File: config.mk
export PLATFORM = asap7
export DESIGN_NAME = mips_fetch_stage_flat
export DESIGN_NICKNAME = d
export VERILOG_FILES = /design/src/rtl/mips_fetch_stage_if.sv /design/src/rtl/mips_fetch_stage.sv /design/src/flat_wrapper.sv
export SDC_FILE = /design/constraint.sdc
export NUM_CORES = 1
export LEC_CHECK = 0
export ABC_AREA = 1
export BUFFER_PORTS_ARGS = -buffer_cell BUFx2_ASAP7_75t_R
export CORE_UTILIZATION = 38
export CORNER = WC
export CTS_CLUSTER_SIZE = 12
export DETAILED_ROUTE_END_ITERATION = 16
export PLACE_DENSITY_LB_ADDON = 0.3
export SLEW_MARGIN = 20
export SYNTH_ARGS = -nofsm -noshare
export SYNTH_HDL_FRONTEND = slang
export SYNTH_SLANG_ARGS = --single-unit
File: constraint.sdc
# times in ps, capacitances in fF
create_clock -name clk -period 490 [get_ports clk]
set_clock_uncertainty 10 [all_clocks]
set_input_delay 24.5 -clock clk [delete_from_list [all_inputs] [get_ports clk]]
set_output_delay 24.5 -clock clk [all_outputs]
set_load 1 [all_outputs]
File: src/rtl/mips_fetch_stage_if.sv
// Bus between the MIPS fetch stage and its surroundings: the instruction ROM,
// the hazard/redirect controls, and the IF/ID pipeline register outputs.
// FETCH_PERF_CNT_EN adds the fetch/bubble performance counter outputs.
interface mips_fetch_stage_if;
    logic [11:0] rom_addr;
    logic [31:0] rom_data;
    logic        stall;
    logic        flush;
    logic        redirect_valid;
    logic [31:0] redirect_target;
    logic        halt_req;
    logic        resume;
    logic [31:0] pc;
    logic [31:0] if_id_instr;
    logic [31:0] if_id_pc4;
    logic        if_id_valid;
    logic        halted;
    logic        fetch_err;
`ifdef FETCH_PERF_CNT_EN
    logic [31:0] fetch_count;
    logic [31:0] bubble_count;
`endif

    // Fetch stage side
    modport master (
        output rom_addr, pc, if_id_instr, if_id_pc4, if_id_valid, halted, fetch_err,
`ifdef FETCH_PERF_CNT_EN
        output fetch_count, bubble_count,
`endif
        input  rom_data, stall, flush, redirect_valid, redirect_target, halt_req, resume
    );

    // ROM / pipeline control side
    modport slave (
        input  rom_addr, pc, if_id_instr, if_id_pc4, if_id_valid, halted, fetch_err,
`ifdef FETCH_PERF_CNT_EN
        input  fetch_count, bubble_count,
`endif
        output rom_data, stall, flush, redirect_valid, redirect_target, halt_req, resume
    );
endinterface

File: src/rtl/mips_fetch_stage.sv
// MIPS instruction-fetch stage: owns the PC, addresses the combinational
// instruction ROM and registers the returned word into IF/ID.
// States RUN / HALTED / ERROR; a misaligned redirect is a sticky error.
// Optional: define FETCH_PERF_CNT_EN for fetch_count / bubble_count outputs.
module mips_fetch_stage #(
    parameter logic [31:0] RESET_PC = 32'h0000_0000,
    parameter logic [31:0] NOP_WORD = 32'h0000_0000
) (
    input  logic               clk,
    input  logic               rst,
    mips_fetch_stage_if.master bus
);
    localparam int unsigned XLEN = 32;
    localparam int unsigned AW   = 12;

    typedef enum logic [1:0] {
        ST_RUN    = 2'd0,
        ST_HALTED = 2'd1,
        ST_ERROR  = 2'd2
    } state_e;

    state_e            state_q, state_d;
    logic [XLEN-1:0]   pc_q, pc_d;
    logic [XLEN-1:0]   instr_q, instr_d;
    logic [XLEN-1:0]   pc4_q, pc4_d;
    logic              valid_q, valid_d;
    logic              halted_q, halted_d;
    logic              fetch_err_q, fetch_err_d;
    logic [XLEN-1:0]   pc_plus4;
    logic              load_bubble;
    logic              load_valid;
`ifdef FETCH_PERF_CNT_EN
    logic [XLEN-1:0]   fetch_cnt_q, fetch_cnt_d;
    logic [XLEN-1:0]   bubble_cnt_q, bubble_cnt_d;
`endif

    assign pc_plus4 = pc_q + XLEN'(4);

    // Next-state, next-PC and IF/ID load decision
    always_comb begin
        state_d     = state_q;
        pc_d        = pc_q;
        instr_d     = instr_q;
        pc4_d       = pc4_q;
        valid_d     = valid_q;
        load_bubble = 1'b0;
        load_valid  = 1'b0;

        case (state_q)
            ST_RUN: begin
                if (bus.halt_req) begin
                    state_d     = ST_HALTED;
                    load_bubble = 1'b1;
                end else if (bus.redirect_valid) begin
                    load_bubble = 1'b1;
                    if (bus.redirect_target[1:0] != 2'b00) begin
                        state_d = ST_ERROR;
                    end else begin
                        pc_d = bus.redirect_target;
                    end
                end else if (bus.stall) begin
                    // Hold everything; a concurrent flush still squashes IF/ID
                    load_bubble = bus.flush;
                end else begin
                    pc_d        = pc_plus4;
                    load_bubble = bus.flush;
                    load_valid  = ~bus.flush;
                end
            end
            ST_HALTED: begin
                load_bubble = 1'b1;
                if (bus.resume) begin
                    state_d = ST_RUN;
                end
            end
            ST_ERROR: begin
                load_bubble = 1'b1;
            end
            default: begin
                state_d     = ST_RUN;
                load_bubble = 1'b1;
            end
        endcase

        if (load_bubble) begin
            instr_d = NOP_WORD;
            valid_d = 1'b0;
        end else if (load_valid) begin
            instr_d = bus.rom_data;
            pc4_d   = pc_plus4;
            valid_d = 1'b1;
        end

        halted_d    = (state_d != ST_RUN);
        fetch_err_d = fetch_err_q | (state_d == ST_ERROR);
    end

`ifdef FETCH_PERF_CNT_EN
    // Performance counters; pure stall-hold edges count in neither
    always_comb begin
        fetch_cnt_d  = fetch_cnt_q + XLEN'(load_valid);
        bubble_cnt_d = bubble_cnt_q + XLEN'(load_bubble && (state_q == ST_RUN));
    end
`endif

    // State and pipeline registers, asynchronously reset
    always_ff @(posedge clk or posedge rst) begin
        if (rst) begin
            state_q      <= ST_RUN;
            pc_q         <= RESET_PC;
            instr_q      <= NOP_WORD;
            pc4_q        <= '0;
            valid_q      <= 1'b0;
            halted_q     <= 1'b0;
            fetch_err_q  <= 1'b0;
`ifdef FETCH_PERF_CNT_EN
            fetch_cnt_q  <= '0;
            bubble_cnt_q <= '0;
`endif
        end else begin
            state_q      <= state_d;
            pc_q         <= pc_d;
            instr_q      <= instr_d;
            pc4_q        <= pc4_d;
            valid_q      <= valid_d;
            halted_q     <= halted_d;
            fetch_err_q  <= fetch_err_d;
`ifdef FETCH_PERF_CNT_EN
            fetch_cnt_q  <= fetch_cnt_d;
            bubble_cnt_q <= bubble_cnt_d;
`endif
        end
    end

    assign bus.rom_addr    = pc_q[AW-1:0];
    assign bus.pc          = pc_q;
    assign bus.if_id_instr = instr_q;
    assign bus.if_id_pc4   = pc4_q;
    assign bus.if_id_valid = valid_q;
    assign bus.halted      = halted_q;
    assign bus.fetch_err   = fetch_err_q;
`ifdef FETCH_PERF_CNT_EN
    assign bus.fetch_count  = fetch_cnt_q;
    assign bus.bubble_count = bubble_cnt_q;
`endif
endmodule

File: src/flat_wrapper.sv
// flat-port wrapper written by rule: the top's interface ports become plain ports
module mips_fetch_stage_flat 
#(
    parameter logic [31:0] RESET_PC = 32'h0000_0000,
    parameter logic [31:0] NOP_WORD = 32'h0000_0000
)
  (clk, rst, bus_rom_addr, bus_pc, bus_if_id_instr, bus_if_id_pc4, bus_if_id_valid, bus_halted, bus_fetch_err, bus_rom_data, bus_stall, bus_flush, bus_redirect_valid, bus_redirect_target, bus_halt_req, bus_resume);
  mips_fetch_stage_if bus_i ();
  input  logic clk;
  input  logic rst;
  output wire logic [$bits(bus_i.rom_addr)-1:0] bus_rom_addr;
  output wire logic [$bits(bus_i.pc)-1:0] bus_pc;
  output wire logic [$bits(bus_i.if_id_instr)-1:0] bus_if_id_instr;
  output wire logic [$bits(bus_i.if_id_pc4)-1:0] bus_if_id_pc4;
  output wire logic [$bits(bus_i.if_id_valid)-1:0] bus_if_id_valid;
  output wire logic [$bits(bus_i.halted)-1:0] bus_halted;
  output wire logic [$bits(bus_i.fetch_err)-1:0] bus_fetch_err;
  input wire logic [$bits(bus_i.rom_data)-1:0] bus_rom_data;
  input wire logic [$bits(bus_i.stall)-1:0] bus_stall;
  input wire logic [$bits(bus_i.flush)-1:0] bus_flush;
  input wire logic [$bits(bus_i.redirect_valid)-1:0] bus_redirect_valid;
  input wire logic [$bits(bus_i.redirect_target)-1:0] bus_redirect_target;
  input wire logic [$bits(bus_i.halt_req)-1:0] bus_halt_req;
  input wire logic [$bits(bus_i.resume)-1:0] bus_resume;
  assign bus_rom_addr = bus_i.rom_addr;
  assign bus_pc = bus_i.pc;
  assign bus_if_id_instr = bus_i.if_id_instr;
  assign bus_if_id_pc4 = bus_i.if_id_pc4;
  assign bus_if_id_valid = bus_i.if_id_valid;
  assign bus_halted = bus_i.halted;
  assign bus_fetch_err = bus_i.fetch_err;
  assign bus_i.rom_data = bus_rom_data;
  assign bus_i.stall = bus_stall;
  assign bus_i.flush = bus_flush;
  assign bus_i.redirect_valid = bus_redirect_valid;
  assign bus_i.redirect_target = bus_redirect_target;
  assign bus_i.halt_req = bus_halt_req;
  assign bus_i.resume = bus_resume;
  mips_fetch_stage #(.RESET_PC(RESET_PC), .NOP_WORD(NOP_WORD)) u_core (.clk(clk), .rst(rst), .bus(bus_i));
endmodule
==> run_results.csv <==
group,metric,value,unit
synth,synth.avg_cell_area,0.138,um2
timing,rsz0062_at_grt,"false",
timing,relSlewSlack,0.302,
synth,synth.distinct_cells,27,
timing,max_clock_freq,2130,MHz
synth,netlist_area,85.4,um2
clock_tree,cts_root_buf,"BUFx4",
cells_and_area,diodes,0,
timing,drv_slew,0,
clock_tree,htreeDepth,3,
drt,vias,7051,
floorplan,initial_core_util,0.384,
drt,wl,2150,um
drt,antenna_left,0,
power_and_ir_drop,netSwitchingPower,0.339,mW
setup_path,start_kind,"flip-flop",
global_routing,grt_max_degree,62,
synth,synth_compound_area_frac,0.216,
floorplan,die_h,17.0,um
cells_and_area,drive_above_1_share,0.456,
hold_path,min_path_type,"in2reg",
cells_and_area,utilization,0.539,
place,hpwl,1540,um
power_and_ir_drop,p_leak,1200,nW
cells_and_area,fin_nets,1139,
power_and_ir_drop,swShare,0.403,
clock_tree,numCtsBuffers,9,
setup_path,worst_ep_required_time,546,ps
cells_and_area,areaGrowthSynthToFinish,40.2,%
timing,fin_crit,470,ps
clock_tree,clk_pin_slew_worst_paths,49,ps
clock_tree,clock-sinks,101,
setup_path,critPathMaxFanout,15,
clock_tree,clock_path_buffers,2,
power_and_ir_drop,peakVddDrop,1.97,mV
outcome,status,"finished clean",
synth,synth_adder_area_share,0,
drt,drcViolationCount,0,
timing,worst_pin_slew,223,ps
synth,synth_top_area_cell,"DFFASRHQNx1",
floorplan,die-area,289,um2
power_and_ir_drop,combPwrFrac,0.488,
power_and_ir_drop,intPower,0.500,mW
synth,yosys.area.top_type_share,0.449,
timing,finalSetupViolCount,0,
drt,first_pass_iters,2,
drt,post_drt_wl_per_cell,1.82,um
timing,hold_slack,7.83,ps
setup_path,crit_arrival,526,ps
synth,synth_xor_area_frac,0.0263,
synth,yosys_warnings,1,
power_and_ir_drop,pwr-share-clk,0.131,
global_routing,track_usage,0.0905,
synth,synth.area.top_cells,"DFFASRHQNx1, NOR2x1, OAI21x1",
timing,tns,0,ps
floorplan,ios,182,
clock_tree,insertion_delay,100,ps
setup_path,path_class,"reg2reg",
synth,ys_seq_area_frac,0.449,
global_routing,grt_pass1_wl,3330,um
floorplan,core_area,222,um2
synth,synthCells,620,
clock_tree,cts_tree,"done",
global_routing,gr-total-overflow,0,
floorplan,die_x,17.0,um
timing,hold_viol_final,0,
drt,drt-vias-per-instance,5.96,
cells_and_area,fillCellCount,1223,
place,portBuffers,181,
power_and_ir_drop,power_density,7020,mW/mm2
clock_tree,post-cts-setup-buffers,0,
synth,synthSimpleGateAreaFrac,0.201,
synth,synth_comb_area_leader,"compound AO/OA/AOI/OAI gates",
global_routing,grt_pass1_vias,6607,
run,drv_cap,0,
timing,timing.final.crit_share,0.960,
floorplan,std_cell_rows,55,
synth,ys_ff_latch,101,
setup_path,worst_setup_path_end_kind,"flip-flop",
drt,drt-initial-drc-count,166,
power_and_ir_drop,seq_power_share,0.381,
place,place.gp.congestion,0.585,
state kept, by name, summed over array words and instances, names as in the netlist:
name                    cells
u_core.bus.pc              32
u_core.bus.if_id_pc4       32
u_core.bus.if_id_valid      1
u_core.bus.fetch_err        1
u_core.state_q              2
u_core.bus.halted           1
u_core.bus.if_id_instr     32
logic make-up (layout without fill, tap and decap cells):
group / count (synthesis) / after routing
other: 1 / 101
AND/OR/NAND/NOR: 184 / 184
AO/OA/AOI/OAI: 157 / 157
buffers and inverters: 163 / 516
XOR/XNOR: 14 / 14
flip-flops: 101 / 101
power by group through the flow:
stage               combinational [mW]  clock (mW)  sequential, mW
finish                           0.410       0.110           0.320
global placement                 0.387           0           0.325
detailed placement               0.388           0           0.326
global route                     0.435       0.119           0.325
floorplan                        0.290           0           0.309
CTS                              0.413       0.113           0.321
Yosys cell counts (all sizes together):
cell type / number
NOR2: 79
BUF: 49
AOI21: 18
OR3: 2
AO22: 33
NOR3: 2
OAI21: 50
NAND3: 7
AO21: 31
OA21: 10
OR2: 7
XOR2: 14
NAND2: 59
INV: 114
AND3: 4
TIEHI: 1
DFFASRHQN: 101
AND2: 24
OAI22: 15
layout by cell type (no fill, tap or decap), drive strengths merged:
cell       netlist  layout
CKINVDC          0       3
AND3             4       4
OAI21           50      50
AO21            31      31
NAND2           59      59
DFFASRHQN      101     101
NOR2            79      79
OA21            10      10
NAND3            7       7
XOR2            14      14
OAI22           15      15
NOR3             2       2
AO22            33      33
OR3              2       2
BUF             49     396
INV            114     117
TIEHI            1     101
AND2            24      24
AOI21           18      18
OR2              7       7
final cells by class:
class                   instances  area [um2]  area share
flip-flops and latches        101        38.3       0.320
multi-input cells             355        37.9       0.317
repair buffers                386        28.4       0.237
inverters                     114        5.09      0.0425
tie cells                     101        4.42      0.0369
well taps                     110        3.21      0.0268
clock inverters                 6        1.25      0.0105
clock buffers                  10        1.12     0.00938
metal layers:
metal  GRT usage  up-vias  wire (um)
M1             -     2714          -
M2         0.220     3789        847
M3         0.174      468        989
M4        0.0278       80        247
M5        0.0228        0         66
M6             0        0          0
M7             0        -          0
critical path: stages, from the launching register on:
cell	delay [ps]
DFFASRHQNx1	101
INVx2	20
NOR2x1	23
INVx1	23
OR3x1	64
NOR2x2	44
BUFx6f	55
OAI21x1	25
BUFx2	40
OAI22x1	20
final timing paths:
check / start / end / slack [ps] / cells after the start
max: u_core.state_q[0] / u_core.bus.pc[30] / 20 / 9
min in group asynchronous: rst / u_core.bus.if_id_instr[31] / 16 / 4
max reg2reg: u_core.state_q[0] / u_core.bus.pc[30] / 20 / 9
max in group asynchronous: rst / u_core.bus.if_id_valid / 275 / 5
min reg2reg: u_core.bus.if_id_pc4[26] / u_core.bus.if_id_pc4[26] / 72 / 1
min: bus_halt_req / u_core.state_q[1] / 8 / 5
repair_timing:
action	in CTS	in global routing
hold buffers	186	0
setup endpoints to repair	0	5
resized for setup	0	2
endpoints found under the hold margin	125	0
through the flow:
step | area, um2 | total power [mW] | worst slack [ps] | std cells
floorplan | 89.7 | 0.598 | 69.7 | 720
global placement | 104 | 0.712 | 48.0 | 981
detailed placement | 104 | 0.713 | 34.7 | 981
CTS | 120 | 0.847 | 12.2 | 1183
global route | 120 | 0.879 | 4.05 | 1183
finish | 120 | 0.840 | 19.8 | 1183
No activity file was read; power rests on OpenSTA's default activity.
